Note: the PDK is modified. The flow below ran on ASAP7 with modified .lib files, in which the cells' delays, pin capacitances and power were randomly rescaled. The results are therefore not those of the original ASAP7. The other PDK files (.lef, .gds, wire RC) are unchanged.

$ cat src/rtl/toggle_monitor_pkg.sv
// rtl/toggle_monitor_pkg.sv - shared types, defaults and width helper for toggle_monitor
package toggle_monitor_pkg;

  typedef enum logic [1:0] {
    IDLE    = 2'd0,
    MEASURE = 2'd1,
    REPORT  = 2'd2
  } tm_state_e;

  localparam int unsigned DEF_NUM_CH = 4;
  localparam int unsigned DEF_CNT_W  = 8;
  localparam int unsigned DEF_WINDOW = 256;

  // Window counter never narrower than one bit, even for tiny windows.
  function automatic int unsigned win_cnt_w(input int unsigned window);
    int unsigned w;
    w = $clog2(window);
    return (w < 1) ? 1 : w;
  endfunction

endpackage

$ cat src/rtl/toggle_edge_detect.sv
// rtl/toggle_edge_detect.sv - per-channel input stage and rising-edge pulse
// TOGGLE_MONITOR_SYNC_EN selects a 2-flop synchronizer instead of a single register stage.
module toggle_edge_detect
  import toggle_monitor_pkg::*;
(
  input  logic clk,
  input  logic rst_n,
  input  logic tog,
  output logic rise
);

  logic cur;
  logic prev;

`ifdef TOGGLE_MONITOR_SYNC_EN
  logic meta;

  always_ff @(posedge clk or negedge rst_n) begin
    if (!rst_n) begin
      meta <= 1'b0;
      cur  <= 1'b0;
    end else begin
      meta <= tog;
      cur  <= meta;
    end
  end
`else
  always_ff @(posedge clk or negedge rst_n) begin
    if (!rst_n) begin
      cur <= 1'b0;
    end else begin
      cur <= tog;
    end
  end
`endif

  always_ff @(posedge clk or negedge rst_n) begin
    if (!rst_n) begin
      prev <= 1'b0;
    end else begin
      prev <= cur;
    end
  end

  assign rise = cur & ~prev;

endmodule

$ cat src/rtl/toggle_monitor.sv
// rtl/toggle_monitor.sv - windowed per-channel rising-edge counter with valid/ready snapshot
// Input stage depth depends on TOGGLE_MONITOR_SYNC_EN (see toggle_edge_detect).
module toggle_monitor
  import toggle_monitor_pkg::*;
#(
  parameter int unsigned NUM_CH = DEF_NUM_CH,
  parameter int unsigned CNT_W  = DEF_CNT_W,
  parameter int unsigned WINDOW = DEF_WINDOW
) (
  input  logic                    clk,
  input  logic                    rst_n,
  input  logic                    en,
  input  logic [NUM_CH-1:0]       tog_i,
  output logic [NUM_CH*CNT_W-1:0] cnt_o,
  output logic [NUM_CH-1:0]       sat_o,
  output logic                    valid_o,
  input  logic                    ready_i,
  output logic                    busy_o
);

  localparam int unsigned       WIN_W    = win_cnt_w(WINDOW);
  localparam logic [WIN_W-1:0]  WIN_LAST = WIN_W'(WINDOW - 1);
  localparam logic [CNT_W-1:0]  CNT_MAX  = '1;

  tm_state_e                     state;
  tm_state_e                     state_next;
  logic [WIN_W-1:0]              win_cnt;
  logic [NUM_CH-1:0]             rise;
  logic [NUM_CH-1:0][CNT_W-1:0]  cnt;
  logic [NUM_CH-1:0][CNT_W-1:0]  cnt_next;
  logic [NUM_CH-1:0]             sat;
  logic [NUM_CH-1:0]             sat_next;
  logic                          win_done;
  logic                          xfer;

  for (genvar k = 0; k < NUM_CH; k++) begin : g_ch
    toggle_edge_detect u_edge (
      .clk  (clk),
      .rst_n(rst_n),
      .tog  (tog_i[k]),
      .rise (rise[k])
    );
  end

  assign win_done = (win_cnt == WIN_LAST);
  assign xfer     = valid_o & ready_i;

  // Dropping en aborts a window outright; a pending report is always delivered first.
  always_comb begin
    state_next = state;
    case (state)
      IDLE:    if (en) state_next = MEASURE;
      MEASURE: begin
        if (!en)          state_next = IDLE;
        else if (win_done) state_next = REPORT;
      end
      REPORT:  if (xfer) state_next = en ? MEASURE : IDLE;
      default: state_next = IDLE;
    endcase
  end

  always_comb begin
    cnt_next = cnt;
    sat_next = sat;
    for (int k = 0; k < NUM_CH; k++) begin
      if (rise[k]) begin
        if (cnt[k] == CNT_MAX) sat_next[k] = 1'b1;
        else                   cnt_next[k] = cnt[k] + 1'b1;
      end
    end
  end

  always_ff @(posedge clk or negedge rst_n) begin
    if (!rst_n) begin
      state   <= IDLE;
      win_cnt <= '0;
      cnt     <= '0;
      sat     <= '0;
      cnt_o   <= '0;
      sat_o   <= '0;
      valid_o <= 1'b0;
      busy_o  <= 1'b0;
    end else begin
      state   <= state_next;
      busy_o  <= (state_next == MEASURE);
      valid_o <= (state_next == REPORT);

      if (state == MEASURE && state_next == MEASURE) win_cnt <= win_cnt + 1'b1;
      else                                           win_cnt <= '0;

      // Working counters only hold data inside MEASURE, so they re-enter it cleared.
      if (state == MEASURE) begin
        cnt <= cnt_next;
        sat <= sat_next;
      end else begin
        cnt <= '0;
        sat <= '0;
      end

      // Snapshot uses next-values so an event on the last window cycle is included.
      if (state == MEASURE && state_next == REPORT) begin
        cnt_o <= cnt_next;
        sat_o <= sat_next;
      end
    end
  end

endmodule

$ cat config.mk
export PLATFORM = asap7
export DESIGN_NAME = toggle_monitor
export DESIGN_NICKNAME = d
export VERILOG_FILES = /design/src/rtl/toggle_monitor_pkg.sv /design/src/rtl/toggle_edge_detect.sv /design/src/rtl/toggle_monitor.sv
export SDC_FILE = /design/constraint.sdc
export NUM_CORES = 1
export LEC_CHECK = 0
export BUFFER_PORTS_ARGS = -buffer_cell BUFx4_ASAP7_75t_R
export CAP_MARGIN = 10
export CORE_ASPECT_RATIO = 1.1
export CORE_MARGIN = 1
export CORE_UTILIZATION = 45
export CORNER = TC
export CTS_CLUSTER_SIZE = 40
export DETAILED_ROUTE_END_ITERATION = 8
export HOLD_SLACK_MARGIN = 10.0
export PLACE_DENSITY = 0.68
export SLEW_MARGIN = 20
export SYNTH_ARGS = -nofsm -noshare
export SYNTH_HDL_FRONTEND = slang
export SYNTH_SLANG_ARGS = --single-unit
export TC_NLDM_LIB_FILES = /design/modified/asap7sc7p5t_AO_RVT_TT_nldm_211120.lib /design/modified/asap7sc7p5t_INVBUF_RVT_TT_nldm_220122.lib /design/modified/asap7sc7p5t_OA_RVT_TT_nldm_211120.lib /design/modified/asap7sc7p5t_SIMPLE_RVT_TT_nldm_211120.lib /design/modified/asap7sc7p5t_SEQ_RVT_TT_nldm_220123.lib
$ cat constraint.sdc
# times in ps, capacitances in fF
create_clock -name clk -period 313 [get_ports clk]
set_input_delay 62.6 -clock clk [delete_from_list [all_inputs] [get_ports clk]]
set_output_delay 62.6 -clock clk [all_outputs]
set_load 1 [all_outputs]
$ cat asap7_excerpts/config.mk
# From asap7/config.mk (excerpt)
# A value set with ?= is a default, which the design's own settings replace.
export DONT_USE_CELLS          = *x1p*_ASAP7* *xp*_ASAP7*
export DONT_USE_CELLS          += SDF* ICG*
export IO_PLACER_H             ?= M4
export IO_PLACER_V             ?= M5
export PLACE_DENSITY ?= 0.60
export MIN_ROUTING_LAYER       ?= M2
export MIN_CLK_ROUTING_LAYER   ?= M4
export MAX_ROUTING_LAYER       ?= M7
$ cat asap7_excerpts/tech.lef
# From asap7/lef/asap7_tech_1x_201209.lef (excerpt)
LAYER M1
  TYPE ROUTING ;
  DIRECTION VERTICAL ;
  PITCH 0.036 ;
  WIDTH 0.018 ;
END M1
LAYER M2
  TYPE ROUTING ;
  DIRECTION HORIZONTAL ;
  WIDTH 0.018 ;
  PITCH 0.045 0.036 ;
END M2
LAYER M3
  TYPE ROUTING ;
  DIRECTION VERTICAL ;
  PITCH 0.036 ;
  WIDTH 0.018 ;
END M3
LAYER M4
  TYPE ROUTING ;
  DIRECTION HORIZONTAL ;
  PITCH 0.048 ;
  WIDTH 0.024 ;
END M4
LAYER M5
  TYPE ROUTING ;
  DIRECTION VERTICAL ;
  PITCH 0.048 ;
  WIDTH 0.024 ;
END M5
LAYER M6
  TYPE ROUTING ;
  DIRECTION HORIZONTAL ;
  PITCH 0.064 ;
  WIDTH 0.032 ;
END M6
LAYER M7
  TYPE ROUTING ;
  DIRECTION VERTICAL ;
  PITCH 0.064 ;
  WIDTH 0.032 ;
  TYPE ROUTING ;
  DIRECTION VERTICAL ;
END M7
# From asap7/lef/asap7sc7p5t_28_R_1x_220121a.lef (excerpt)
SITE asap7sc7p5t
  CLASS CORE ;
  SIZE 0.054 BY 0.270 ;
END asap7sc7p5t
$ cat asap7_excerpts/setRC.tcl
# From asap7/setRC.tcl (excerpt)
# kohm/um and fF/um, for estimates until the routed wires are extracted.
set_layer_rc -layer M2 -resistance 4.62311E-02 -capacitance 1.84542E-01
set_layer_rc -layer M3 -resistance 3.63251E-02 -capacitance 1.53955E-01
set_layer_rc -layer M4 -resistance 2.03083E-02 -capacitance 1.89434E-01
set_layer_rc -layer M5 -resistance 1.93005E-02 -capacitance 1.71593E-01
set_layer_rc -layer M6 -resistance 1.18619E-02 -capacitance 1.76146E-01
set_layer_rc -layer M7 -resistance 1.25311E-02 -capacitance 1.47030E-01
set_wire_rc -signal -resistance 3.23151E-02 -capacitance 1.73323E-01
set_wire_rc -clock -resistance 5.13971E-02 -capacitance 1.44549E-01
$ cat asap7_excerpts/modified/cells.lib
/* Modified .lib (not the original ASAP7 values) */
/* Excerpt of the modified library that the flow read. Cells: for some kinds of gate, the type with
   the most total area after synthesis of run 1. Some cells of the worst setup path after layout of
   run 1 are included. Delay tables are given for some arcs of that path, cut to the rows and
   columns near its slews and loads. Where several tables fit an arc's edges, the slowest sets its
   delay; tables that set no delay on this path are left out. Further tables are examples, with
   their first few index points only. All files have the units and conditions of the first. Other
   cells, attributes and tables are omitted. */
/* /design/modified/asap7sc7p5t_AO_RVT_TT_nldm_211120.lib (modified) */
library (asap7sc7p5t_AO_RVT_TT_nldm_211120) {
  delay_model : table_lookup;
  capacitive_load_unit (1,ff);
  leakage_power_unit : "1pW";
  time_unit : "1ps";
  voltage_unit : "1V";
  nom_voltage : 0.7;
  lu_table_template (delay_template_7x7_x1) {
    variable_1 : input_net_transition;
    variable_2 : total_output_net_capacitance;
  }
  power_lut_template (power_template_7x7_x1) {
    variable_1 : input_transition_time;
    variable_2 : total_output_net_capacitance;
  }
  cell (AO31x2_ASAP7_75t_R) {
    area : 0.23328;
    leakage_power () {
      value : 327.363;
    }
    pin (Y) {
      direction : output;
      function : "(A1 * A2 * A3) + (B)";
      internal_power () {
        related_pin : "B";
        when : "(!A1 * !A2 * !A3)";
        rise_power (power_template_7x7_x1) {
          index_1 ("5, 10");
          index_2 ("1.44, 2.88");
          values ( \
            "0.0729346, 0.0772201", \
            "0.0683854, 0.0724042" \
          );
        }
      }
    }
    pin (A1) {
      direction : input;
      capacitance : 1.16294;
      rise_capacitance : 1.15025;
      fall_capacitance : 1.16294;
    }
    pin (A2) {
      direction : input;
      capacitance : 1.08249;
      rise_capacitance : 1.08249;
      fall_capacitance : 1.08044;
    }
    pin (A3) {
      direction : input;
      capacitance : 1.07168;
      rise_capacitance : 1.07168;
      fall_capacitance : 1.0687;
    }
    pin (B) {
      direction : input;
      capacitance : 0.957364;
      rise_capacitance : 0.957364;
      fall_capacitance : 0.956073;
    }
  }
  cell (AOI21x1_ASAP7_75t_R) {
    area : 0.11664;
    pin (Y) {
      direction : output;
      function : "(!A1 * !B) + (!A2 * !B)";
      timing () {
        related_pin : "B";
        timing_sense : negative_unate;
        timing_type : combinational;
        when : "(A1 * !A2)";
        cell_rise (delay_template_7x7_x1) {
          index_1 ("5, 10");
          index_2 ("0.72, 1.44");
          values ( \
            "8.32364, 10.6675", \
            "9.52082, 11.9072" \
          );
        }
      }
    }
    pin (A1) {
      direction : input;
      capacitance : 1.16815;
      rise_capacitance : 1.15377;
      fall_capacitance : 1.16815;
    }
    pin (A2) {
      direction : input;
      capacitance : 1.01145;
      rise_capacitance : 1.01145;
      fall_capacitance : 1.01059;
    }
    pin (B) {
      direction : input;
      capacitance : 1.19109;
      rise_capacitance : 1.19109;
      fall_capacitance : 1.18902;
    }
  }
}
/* /design/modified/asap7sc7p5t_INVBUF_RVT_TT_nldm_220122.lib (modified) */
library (asap7sc7p5t_INVBUF_RVT_TT_nldm_211120) {
  lu_table_template (delay_template_7x7_x1) {
    variable_1 : input_net_transition;
    variable_2 : total_output_net_capacitance;
  }
  cell (BUFx2_ASAP7_75t_R) {
    area : 0.0729;
    leakage_power () {
      value : 300.137;
    }
    pin (Y) {
      direction : output;
      function : "A";
    }
    pin (A) {
      direction : input;
      capacitance : 0.443452;
      rise_capacitance : 0.443452;
      fall_capacitance : 0.443411;
    }
  }
  cell (BUFx3_ASAP7_75t_R) {
    area : 0.08748;
    pin (Y) {
      direction : output;
      function : "A";
      timing () {
        related_pin : "A";
        timing_sense : positive_unate;
        timing_type : combinational;
        cell_fall (delay_template_7x7_x1) {
          index_1 ("20, 40, 80");
          index_2 ("11.52, 23.04, 46.08");
          values ( \
            "28.9599, 39.6159, 60.6541", \
            "34.5369, 45.0924, 66.0948", \
            "42.2685, 52.9276, 73.9386" \
          );
        }
      }
    }
    pin (A) {
      direction : input;
      capacitance : 0.52256;
      rise_capacitance : 0.52256;
      fall_capacitance : 0.52254;
    }
  }
  cell (INVx1_ASAP7_75t_R) {
    area : 0.04374;
    leakage_power () {
      value : 108.457;
    }
    pin (Y) {
      direction : output;
      function : "!A";
      timing () {
        related_pin : "A";
        timing_sense : negative_unate;
        timing_type : combinational;
        cell_rise (delay_template_7x7_x1) {
          index_1 ("5, 10, 20");
          index_2 ("0.72, 1.44");
          values ( \
            "5.66386, 8.06982", \
            "7.13348, 9.52504", \
            "9.50642, 12.5203" \
          );
        }
      }
    }
    pin (A) {
      direction : input;
      capacitance : 0.557935;
      rise_capacitance : 0.557935;
      fall_capacitance : 0.557682;
    }
  }
}
/* /design/modified/asap7sc7p5t_OA_RVT_TT_nldm_211120.lib (modified) */
library (asap7sc7p5t_OA_RVT_TT_nldm_211120) {
  lu_table_template (delay_template_7x7_x1) {
    variable_1 : input_net_transition;
    variable_2 : total_output_net_capacitance;
  }
  power_lut_template (power_template_7x7_x1) {
    variable_1 : input_transition_time;
    variable_2 : total_output_net_capacitance;
  }
  cell (OA21x2_ASAP7_75t_R) {
    area : 0.10206;
    leakage_power () {
      value : 337.862;
    }
    pin (Y) {
      direction : output;
      function : "(A1 * B) + (A2 * B)";
      timing () {
        related_pin : "A2";
        timing_sense : positive_unate;
        timing_type : combinational;
        cell_fall (delay_template_7x7_x1) {
          index_1 ("20, 40, 80, 160");
          index_2 ("1.44, 2.88");
          values ( \
            "20.3496, 22.8432", \
            "24.683, 27.1909", \
            "30.909, 33.5712", \
            "39.6283, 42.4887" \
          );
        }
      }
      internal_power () {
        related_pin : "B";
        when : "(!A1 * A2)";
        rise_power (power_template_7x7_x1) {
          index_1 ("5, 10");
          index_2 ("1.44, 2.88");
          values ( \
            "0.147604, 0.154736", \
            "0.144457, 0.151375" \
          );
        }
      }
    }
    pin (A1) {
      direction : input;
      capacitance : 0.432654;
      rise_capacitance : 0.426773;
      fall_capacitance : 0.432654;
    }
    pin (A2) {
      direction : input;
      capacitance : 0.456215;
      rise_capacitance : 0.455461;
      fall_capacitance : 0.456215;
    }
    pin (B) {
      direction : input;
      capacitance : 0.44667;
      rise_capacitance : 0.44667;
      fall_capacitance : 0.440787;
    }
  }
}
/* /design/modified/asap7sc7p5t_SIMPLE_RVT_TT_nldm_211120.lib (modified) */
library (asap7sc7p5t_SIMPLE_RVT_TT_nldm_211120) {
  lu_table_template (delay_template_7x7_x1) {
    variable_1 : input_net_transition;
    variable_2 : total_output_net_capacitance;
  }
  cell (AND3x1_ASAP7_75t_R) {
    area : 0.08748;
    leakage_power () {
      value : 168.269;
    }
    pin (Y) {
      direction : output;
      function : "(A * B * C)";
      timing () {
        related_pin : "A";
        timing_sense : positive_unate;
        timing_type : combinational;
        cell_rise (delay_template_7x7_x1) {
          index_1 ("5, 10, 20");
          index_2 ("0.72, 1.44, 2.88");
          values ( \
            "26.7219, 31.3364, 39.2281", \
            "28.3028, 32.975, 40.7761", \
            "31.7994, 36.3373, 44.2152" \
          );
        }
      }
    }
    pin (A) {
      direction : input;
      capacitance : 0.55437;
      rise_capacitance : 0.553756;
      fall_capacitance : 0.55437;
    }
    pin (B) {
      direction : input;
      capacitance : 0.519834;
      rise_capacitance : 0.519834;
      fall_capacitance : 0.508635;
    }
    pin (C) {
      direction : input;
      capacitance : 0.519153;
      rise_capacitance : 0.519153;
      fall_capacitance : 0.50692;
    }
  }
  cell (NAND2x1_ASAP7_75t_R) {
    area : 0.08748;
    leakage_power () {
      value : 128.642;
    }
    pin (Y) {
      direction : output;
      function : "(!A) + (!B)";
      timing () {
        related_pin : "A";
        timing_sense : negative_unate;
        timing_type : combinational;
        cell_rise (delay_template_7x7_x1) {
          index_1 ("5, 10");
          index_2 ("0.72, 1.44");
          values ( \
            "10.2733, 13.2079", \
            "11.9716, 15.0025" \
          );
        }
      }
    }
    pin (A) {
      direction : input;
      capacitance : 0.970379;
      rise_capacitance : 0.970379;
      fall_capacitance : 0.934892;
    }
    pin (B) {
      direction : input;
      capacitance : 0.970524;
      rise_capacitance : 0.969066;
      fall_capacitance : 0.970524;
    }
  }
  cell (NOR2x1_ASAP7_75t_R) {
    area : 0.08748;
    leakage_power () {
      value : 186.283;
    }
    pin (Y) {
      direction : output;
      function : "(!A * !B)";
      timing () {
        related_pin : "A";
        timing_sense : negative_unate;
        timing_type : combinational;
        cell_rise (delay_template_7x7_x1) {
          index_1 ("5, 10, 20");
          index_2 ("0.72, 1.44, 2.88");
          values ( \
            "11.965, 15.582, 22.7076", \
            "13.9035, 17.549, 24.7116", \
            "16.9811, 21.0377, 28.2387" \
          );
        }
      }
    }
    pin (A) {
      direction : input;
      capacitance : 0.921251;
      rise_capacitance : 0.886644;
      fall_capacitance : 0.921251;
    }
    pin (B) {
      direction : input;
      capacitance : 0.935806;
      rise_capacitance : 0.935806;
      fall_capacitance : 0.933533;
    }
  }
  cell (OR4x1_ASAP7_75t_R) {
    area : 0.10206;
    leakage_power () {
      value : 97.7096;
    }
    pin (Y) {
      direction : output;
      function : "(A) + (B) + (C) + (D)";
      timing () {
        related_pin : "C";
        timing_sense : positive_unate;
        timing_type : combinational;
        cell_fall (delay_template_7x7_x1) {
          index_1 ("20, 40, 80");
          index_2 ("2.88, 5.76");
          values ( \
            "66.6228, 81.4234", \
            "71.761, 86.532", \
            "80.3925, 95.5132" \
          );
        }
      }
    }
    pin (A) {
      direction : input;
      capacitance : 0.61406;
      rise_capacitance : 0.61406;
      fall_capacitance : 0.610273;
    }
    pin (B) {
      direction : input;
      capacitance : 0.568411;
      rise_capacitance : 0.557306;
      fall_capacitance : 0.568411;
    }
    pin (C) {
      direction : input;
      capacitance : 0.56421;
      rise_capacitance : 0.55314;
      fall_capacitance : 0.56421;
    }
    pin (D) {
      direction : input;
      capacitance : 0.584249;
      rise_capacitance : 0.571436;
      fall_capacitance : 0.584249;
    }
  }
  cell (TIEHIx1_ASAP7_75t_R) {
    area : 0.04374;
    leakage_power () {
      value : 1.08727;
    }
    pin (H) {
      direction : output;
      function : "1";
    }
  }
  cell (XOR2x2_ASAP7_75t_R) {
    area : 0.16038;
    leakage_power () {
      value : 394.837;
    }
    pin (Y) {
      direction : output;
      function : "(A * !B) + (!A * B)";
      timing () {
        related_pin : "A";
        timing_sense : positive_unate;
        timing_type : combinational;
        when : "!B";
        cell_rise (delay_template_7x7_x1) {
          index_1 ("5, 10, 20");
          index_2 ("1.44, 2.88");
          values ( \
            "24.1892, 28.2916", \
            "25.4559, 29.5555", \
            "27.8047, 31.8852" \
          );
        }
      }
    }
    pin (A) {
      direction : input;
      capacitance : 0.801128;
      rise_capacitance : 0.730058;
      fall_capacitance : 0.801128;
    }
    pin (B) {
      direction : input;
      capacitance : 0.845667;
      rise_capacitance : 0.845667;
      fall_capacitance : 0.838973;
    }
  }
}
/* /design/modified/asap7sc7p5t_SEQ_RVT_TT_nldm_220123.lib (modified) */
library (asap7sc7p5t_SEQ_RVT_TT_nldm_220123) {
  lu_table_template (delay_template_7x7) {
    variable_1 : input_net_transition;
    variable_2 : total_output_net_capacitance;
  }
  power_lut_template (passive_power_template_7x1) {
    variable_1 : input_transition_time;
  }
  cell (DFFASRHQNx1_ASAP7_75t_R) {
    area : 0.37908;
    leakage_power () {
      value : 317.411;
    }
    pin (QN) {
      direction : output;
      function : "IQN";
      timing () {
        related_pin : "CLK";
        timing_sense : non_unate;
        timing_type : rising_edge;
        cell_fall (delay_template_7x7) {
          index_1 ("20, 40, 80");
          index_2 ("1.44, 2.88, 5.76, 11.52");
          values ( \
            "60.0561, 68.6909, 81.4508, 101.991", \
            "65.4378, 74.0752, 86.8389, 107.394", \
            "73.2451, 81.885, 94.6522, 115.21" \
          );
        }
      }
    }
    pin (CLK) {
      direction : input;
      capacitance : 0.546221;
      rise_capacitance : 0.546221;
      fall_capacitance : 0.544093;
      internal_power () {
        when : "(!D * !RESETN * !SETN * !QN)";
        rise_power (passive_power_template_7x1) {
          index_1 ("5, 10");
          values ( \
            "0.178899, 0.176952" \
          );
        }
      }
    }
    pin (D) {
      direction : input;
      capacitance : 0.662781;
      rise_capacitance : 0.662781;
      fall_capacitance : 0.659331;
    }
    pin (RESETN) {
      direction : input;
      capacitance : 0.872952;
      rise_capacitance : 0.872952;
      fall_capacitance : 0.870042;
    }
    pin (SETN) {
      direction : input;
      capacitance : 1.27375;
      rise_capacitance : 1.27114;
      fall_capacitance : 1.27375;
    }
    ff (IQN,IQNN) {
      clear : "!SETN";
      clocked_on : "CLK";
      next_state : "!D";
      preset : "!RESETN";
    }
  }
}
# results with the modified .lib
The excerpt's cells in the synthesized netlist of run 1
- cells by type (cell ; count ; area of all instances (sq um)):
    DFFASRHQNx1 ; 90 ; 34.117
    AO31x2 ; 18 ; 4.199
    OA21x2 ; 31 ; 3.164
    INVx1 ; 64 ; 2.799
    NOR2x1 ; 25 ; 2.187
    AND3x1 ; 24 ; 2.100
    OR4x1 ; 17 ; 1.735
    NAND2x1 ; 16 ; 1.400
    BUFx2 ; 19 ; 1.385
    AOI21x1 ; 10 ; 1.166
    XOR2x2 ; 4 ; 0.642
    BUFx3 ; 5 ; 0.437
    TIEHIx1 ; 1 ; 0.044
    types not in the excerpt (17) ; 104 ; 11.431
    total ; 428 ; 66.806

Slew, load and delay along the final worst setup path of run 1
Extracted parasitics: loads include the wires, and delays are computed at the effective capacitance, not at the whole load.
- kind: register to register
- clock arrival at the launching flip-flop: 53.3 ps
- arc by arc (cell ; timing arc ; edges ; input wire delay (ps) ; input transition (ps) ; output load (fF) ; arc delay (ps)):
    DFFASRHQNx1 ; CLK to QN ; rise to fall ; 0.0 ; 24.2 ; 3.75 ; 73.6
    OR4x1 ; C to Y ; fall to fall ; 0.1 ; 42.7 ; 3.84 ; 77.0
    OR3x1 ; B to Y ; fall to fall ; 0.6 ; 49.3 ; 1.12 ; 52.3
    BUFx3 ; A to Y ; fall to fall ; 0.1 ; 20.6 ; 19.81 ; 34.0
    OA21x2 ; A2 to Y ; fall to fall ; 4.6 ; 47.7 ; 1.23 ; 25.5
    AOI21x1 ; B to Y ; fall to rise ; 0.1 ; 8.3 ; 0.86 ; 9.5
- arrival: 330.8 ps
- data required time: 349.8 ps
- slack: 19.0 ps

# results with the modified .lib
==> impl_metrics.py, run 1 <==
metrics = {
    "route": {
        "ant_nets": 0,
        "wl_m3_um": 611,
        "drt_iter0_drc": 91,
        "num_vias": 4470,
        "post-route-drc-count": 0,
        "drt-total-wl_um": 1230,
        "routedWlPerCell_um": 1.81,
        "wl_m2_um": 487,
        "first_pass_iters": 3,
        "routed_via_density": 6.60,
        "wl_m4_um": 82,
    },
    "floorplan": {
        "start_util_pct": 45.6,
        "die-area_um2": 201,
        "num_rows": 47,
        "chipWidth_um": 13.6,
        "ioPinCount": 46,
        "die_y_um": 14.8,
        "coreArea_um2": 147,
    },
    "power": {
        "p_total_mw": 0.386,
        "switchingPower_mw": 0.176,
        "p_per_area_nw_per_um2": 4810,
        "swShare_pct": 45.6,
        "clockPowerShare_pct": 46.3,
        "power.internal_mw": 0.210,
        "pwr-share-comb_pct": 14.1,
        "ir_drop_uv": 1730,
        "pwr-share-seq_pct": 39.5,
        "p_leak_nw": 103,
    },
    "yosys": {
        "synth_cells": 428,
        "synth_top_flop_cell": "DFFASRHQNx1",
        "async_flop_share_pct": 100,
        "synth_area_um2": 66.8,
        "yosysUniqueCellTypes": 30,
        "seq_area_frac_synth_pct": 51.1,
        "ys_seq_elements": 90,
        "synth_top_area_cell": "DFFASRHQNx1",
        "synthTopCellsByArea": "DFFASRHQNx1, AO31x2, OA21x2",
        "yosys_warnings": 1,
        "synth_top_cell_area_share_pct": 51.1,
        "avgSynthCellArea_um2": 0.156,
    },
    "clock_network": {
        "clkSlewWorstSetupHoldPaths_ps": 24,
        "cts_sinks": 90,
        "htreeDepth": 3,
        "cts_buffers": 9,
        "worstSkewPairLatency_ps": 54,
        "cts_root_buf": "BUFx4",
        "post_cts_resize_count": 0,
        "cts_tree": "done",
        "cts_buffer_depth": 2,
    },
    "timing": {
        "setup_viol": 0,
        "rsz0062_at_grt": "no",
        "min_period_ps": 294,
        "finalMaxSlewViolations": 0,
        "timing.final.crit_share_pct": 93.9,
        "fin_skew_ps": 4.07,
        "maxSlewHeadroom_pct": 61.1,
        "worstMarginPinSlew_ps": 124,
        "fmax_mhz": 3400,
        "fin_ws_ps": 19.0,
        "hold_viol": 0,
        "holdWs_ps": 19.0,
        "setup_tns_ps": 0,
    },
    "outcome": {
        "status": "complete, no violations",
    },
    "worst_setup_path": {
        "critical_path_arrival_ps": 331,
        "crit_path_end_kind": "flip-flop",
        "crit_path_start_kind": "flip-flop",
        "cp.required_ps": 350,
        "crit_fanout": 28,
        "critPathKind": "reg2reg",
    },
    "finish": {
        "multiInputGateArea_um2": 28.0,
        "nFillCells": 749,
        "num_antenna_cells": 0,
        "stdcell_count": 677,
        "regArea_um2": 34.1,
        "design_area_um2": 80.2,
        "final_nets": 586,
        "final_util_pct": 54.7,
        "area_delta_synth_final_pct": 20.1,
        "drive_above_1_share_pct": 28.8,
    },
    "global_routing": {
        "grt_max_degree": 45,
        "overflow": 0,
        "grt_use_total_pct": 7.98,
        "first_global_vias": 4208,
        "grt_pass1_wl_um": 2030,
    },
    "place": {
        "place_area_um2": 78.5,
        "gp_congestion": 0.548,
        "port_buffers": 45,
        "place_ws_ps": 21.5,
        "dp.cells": 657,
        "hpwl_um": 865,
    },
    "run": {
        "maxCapViolCount": 0,
    },
    "hold_path": {
        "hold_class": "in2async",
    },
}
-- worst max-delay path, cell delays in order, from the launching register on --
cell and delay (ps):
DFFASRHQNx1 74, OR4x1 77, OR3x1 52, BUFx3 34, OA21x2 25, AOI21x1 10
-- cell type report --
class	instances	area share [%]
timing repair buffer	74	8.96
sequential	90	42.5
tap	94	3.42
clock buffer	9	1.14
multi-input combinational	249	34.9
clock inverter	7	0.654
inverter	64	3.49
tie	90	4.91
-- metal layers --
metal / global-route usage, % / share of wire (%) / vias to the layer above
M4: 1.61 / 6.7 / 38
M6: 0 / 0 / 0
M7: 0 / 0 / -
M1: - / - / 1679
M3: 15.6 / 50 / 202
M2: 18.8 / 40 / 2551
M5: 3.31 / 3.7 / 0
-- registers in the layout (all words and copies together) (netlist names) --
name	count
cnt	32
cnt_o	32
g_ch.u_edge.cur	4
g_ch.u_edge.prev	4
sat	4
sat_o	4
state	2
win_cnt	8
-- cell families after synthesis --
kind of cell / Yosys count / share of synthesized area [%]
AO/OA/AOI/OAI: 111 / 22.3
XOR/XNOR: 4 / 0.960
buffers and inverters: 88 / 6.92
flip-flops: 90 / 51.1
other: 1 / 0.0655
AND/OR/NAND/NOR: 134 / 18.7
-- power by group through the flow --
stage | sequential (mW) | clock (mW) | combinational (mW)
after floorplan | 0.157 | 0 | 0.0368
after global placement | 0.157 | 0 | 0.0533
after detailed placement | 0.157 | 0 | 0.0537
after CTS | 0.153 | 0.183 | 0.0546
after global routing | 0.153 | 0.193 | 0.0584
final | 0.153 | 0.179 | 0.0546
-- placed cells by master, fill, tap and decap left out, types with 19 or more instances in the layout --
cell	instances
AND3x1	24
BUFx3	23
BUFx4	54
DFFASRHQNx1	90
INVx1	65
NOR2x1	25
OA21x2	31
OAI21x1	19
TIEHIx1	90
-- final timing paths --
check	from	end	slack [ps]	depth (start not counted)
max reg2reg	win_cnt[1]	sat_o[2]	19	5
max	win_cnt[1]	sat_o[2]	19	5
min reg2reg	sat[0]	sat[0]	52	1
min	rst_n	g_ch[3].u_edge.cur	19	1
min in group clk	tog_i[2]	g_ch[2].u_edge.cur	24	2
max in group asynchronous	rst_n	cnt[11]	207	2
-- Yosys cell counts, types with 4 or more instances --
master,instances
NOR2x1,25
OA21x2,31
DFFASRHQNx1,90
AND4x1,5
AOI21x1,10
OAI21x1,19
AND3x1,24
OR4x1,17
OR2x2,10
AO21x1,17
XOR2x2,4
BUFx2,19
BUFx3,5
NAND2x1,16
OR5x1,9
OR3x1,18
OA31x2,6
INVx1,64
AO31x2,18
-- repair_timing --
item | CTS | global route
hold buffers | 4 | 0
setup buffers | 0 | 0
endpoints found under the hold margin | 4 | 0
setup endpoints to repair | 0 | 0
(Power assumes the default switching activity.)
==> inputs of run 2 (changes only) <==
--- a/config.mk
+++ b/config.mk
@@ -13,10 +13,13 @@
 export CORNER = TC
 export CTS_CLUSTER_SIZE = 40
 export DETAILED_ROUTE_END_ITERATION = 8
+export GPL_TIMING_DRIVEN = 0
 export HOLD_SLACK_MARGIN = 10.0
 export PLACE_DENSITY = 0.68
 export SLEW_MARGIN = 20
 export SYNTH_ARGS = -nofsm -noshare
 export SYNTH_HDL_FRONTEND = slang
+export SYNTH_HIERARCHICAL = 1
+export SYNTH_MINIMUM_KEEP_SIZE = 0
 export SYNTH_SLANG_ARGS = --single-unit
 export TC_NLDM_LIB_FILES = /design/modified/asap7sc7p5t_AO_RVT_TT_nldm_211120.lib /design/modified/asap7sc7p5t_INVBUF_RVT_TT_nldm_220122.lib /design/modified/asap7sc7p5t_OA_RVT_TT_nldm_211120.lib /design/modified/asap7sc7p5t_SIMPLE_RVT_TT_nldm_211120.lib /design/modified/asap7sc7p5t_SEQ_RVT_TT_nldm_220123.lib
# results with the modified .lib
==> run 2 against run 1 <==
Against the previous run: the flow now finishes with violations (negative setup slack); clock skew down 0.31 ps; sequential share of layout area up 0.37 points; sequential cell count unchanged; die area shrank 2.1%; non-clock buffer count rose by 10; fmax fell by 9.3%; synthesized cell count is 1.6% lower; power decreased by 0.73%; combinational power rose by 14%; critical endpoint is now cnt_o[3]; largest cell class unchanged.
==> impl_metrics.py, run 2 <==
metrics = {
    "clock_network": {
        "worstSkewPairLatency_ps": 54,
        "cts_buffers": 9,
        "htreeDepth": 3,
        "cts_buffer_depth": 2,
        "clkSlewWorstSetupHoldPaths_ps": 24,
        "cts_sinks": 90,
        "cts_root_buf": "BUFx4",
        "cts_tree": "done",
    },
    "finish": {
        "num_antenna_cells": 0,
        "layout_common_cells": "DFFASRHQNx1, TIEHIx1, INVx1, BUFx4, OA21x2",
        "area_delta_synth_final_pct": 22.1,
        "stdcell_count": 679,
        "reg_top3": "cnt x32, cnt_o x32, win_cnt x8",
        "drive_above_1_share_pct": 34.4,
        "final_util_pct": 56.2,
        "final_nets": 590,
        "design_area_um2": 79.5,
    },
    "floorplan": {
        "ioPinCount": 46,
        "start_util_pct": 46.0,
        "die-area_um2": 197,
        "chipWidth_um": 13.5,
        "num_rows": 46,
        "coreArea_um2": 142,
        "die_y_um": 14.6,
    },
    "outcome": {
        "status": "complete, but fails checks",
        "violations": "negative setup slack",
    },
    "route": {
        "routedWlPerCell_um": 1.87,
        "first_pass_iters": 4,
        "routed_via_density": 6.51,
        "num_vias": 4420,
        "drt_iter0_drc": 112,
        "post-route-drc-count": 0,
        "drt-total-wl_um": 1270,
        "ant_nets": 0,
    },
    "place": {
        "port_buffers": 45,
        "place_ws_ps": -53.2,
        "gp_congestion": 0.571,
        "hpwl_um": 877,
        "dp.cells": 643,
        "place_area_um2": 76.2,
    },
    "worst_setup_path": {
        "r2r_end": "cnt_o[3]",
        "crit_path_end_kind": "flip-flop",
        "cp.required_ps": 350,
        "r2r_slack_ps": -11,
        "crit_path_start_kind": "flip-flop",
        "reg2reg_from": "win_cnt[4]",
        "critPathKind": "reg2reg",
        "crit_fanout": 4,
        "critical_path_arrival_ps": 361,
        "ff2ff_path_depth": 5,
    },
    "yosys": {
        "synth_top_cell_area_share_pct": 52.4,
        "seq_area_frac_synth_pct": 52.4,
        "yosysUniqueCellTypes": 34,
        "synth_cells": 421,
        "synth_most_common_cell": "DFFASRHQNx1",
        "synthTopCellsByCount": "DFFASRHQNx1, INVx1, OA21x2",
        "synth_top_area_cell": "DFFASRHQNx1",
        "synthTopCellsByArea": "DFFASRHQNx1, OA21x2, INVx1",
        "avgSynthCellArea_um2": 0.155,
        "synth_top_flop_cell": "DFFASRHQNx1",
        "synth_area_um2": 65.2,
        "ys_seq_elements": 90,
        "yosys_warnings": 36,
        "async_flop_share_pct": 100,
    },
    "timing": {
        "setup_viol": 15,
        "fmax_mhz": 3090,
        "timing.final.crit_share_pct": 104,
        "rsz0062_at_grt": "yes",
        "holdWs_ps": 22.6,
        "worstMarginPinSlew_ps": 281,
        "hold_viol": 0,
        "fin_ws_ps": -11.1,
        "finalMaxSlewViolations": 0,
        "setup_tns_ps": -89.7,
        "fin_skew_ps": 3.76,
        "maxSlewHeadroom_pct": 12.3,
        "min_period_ps": 324,
    },
    "power": {
        "p_per_area_nw_per_um2": 4820,
        "p_total_mw": 0.383,
        "p_leak_nw": 111,
        "ir_drop_uv": 1800,
    },
    "global_routing": {
        "grt_pass1_wl_um": 2010,
        "first_global_vias": 4150,
        "grt_max_degree": 91,
        "overflow": 0,
        "grt_use_total_pct": 8.11,
    },
    "run": {
        "maxCapViolCount": 0,
    },
    "hold_path": {
        "hold_class": "in2async",
    },
}
## run 2: changes by cell type after synthesis, moves of 5 or more
cell	previous run	this run
AND3x1	24	17
AO31x2	18	8
OA21x2	31	41
AND2x2	3	19
OAI21x1	19	12
NOR2x1	25	17
NOR3x1	1	6
NAND2x1	16	9
AOI21x1	10	17
BUFx3	5	0
## run 2: area by class of cell
class                   count  area [um2]
plain buffers              19        1.60
clock buffers               9       0.919
clock inverters             7       0.408
fillers                   739        62.0
inverters                  68        3.15
multi-input cells         239        26.2
flip-flops and latches     90        34.1
well taps                  92        2.68
tie cells                  90        3.94
repair buffers             65        6.52
## run 2: how the worst max path moves through the flow
stage               startpoint   endpoint  slack, ps  cells past startpoint
finish              win_cnt[4]   cnt_o[3]        -11                      5
detailed placement  win_cnt[1]  cnt_o[24]        -53                      5
floorplan           win_cnt[1]  cnt_o[24]        -28                      5
global placement    win_cnt[1]  cnt_o[24]        -49                      5
global route        win_cnt[4]   cnt_o[2]        -16                      5
CTS                 win_cnt[4]   cnt_o[3]        -14                      5
## run 2: logic make-up (layout without fill, tap and decap cells)
kind of cell / count (synthesis) / after routing / share of synthesized area, %
AND/OR/NAND/NOR: 125 / 125 / 18.8
AO/OA/AOI/OAI: 109 / 109 / 20.2
XOR/XNOR: 5 / 5 / 1.23
flip-flops: 90 / 90 / 52.4
other: 5 / 90 / 0.336
buffers and inverters: 87 / 168 / 7.07
## run 2: critical path, cell delays in order (launching register included)
cell and delay [ps]:
DFFASRHQNx1 61, OR5x2 87, OR4x2 74, BUFx3 25
OR4x1 50, OAI21x1 8
## run 2: routing by layer
metal / global-route usage, % / routed length (um) / up-vias
M7: 0 / 0 / -
M4: 1.83 / 81 / 40
M1: - / - / 1648
M3: 17.2 / 682 / 187
M6: 0 / 0 / 0
M2: 17.3 / 461 / 2545
M5: 3.37 / 43 / 0
## run 2: where the power goes
group	internal, mW	switching, mW
logic	0.0162	0.0458
clock network	0.0490	0.121
registers	0.147	0.00399
## run 2: timing repair
item / in CTS / in global routing
hold buffers: 2 / 2
endpoints found under the setup margin: 37 / 28
setup buffers: 13 / 2
resized for setup: 6 / 3
cloned: 0 / 1
hold endpoints to repair: 2 / 2
pin swaps: 3 / 2
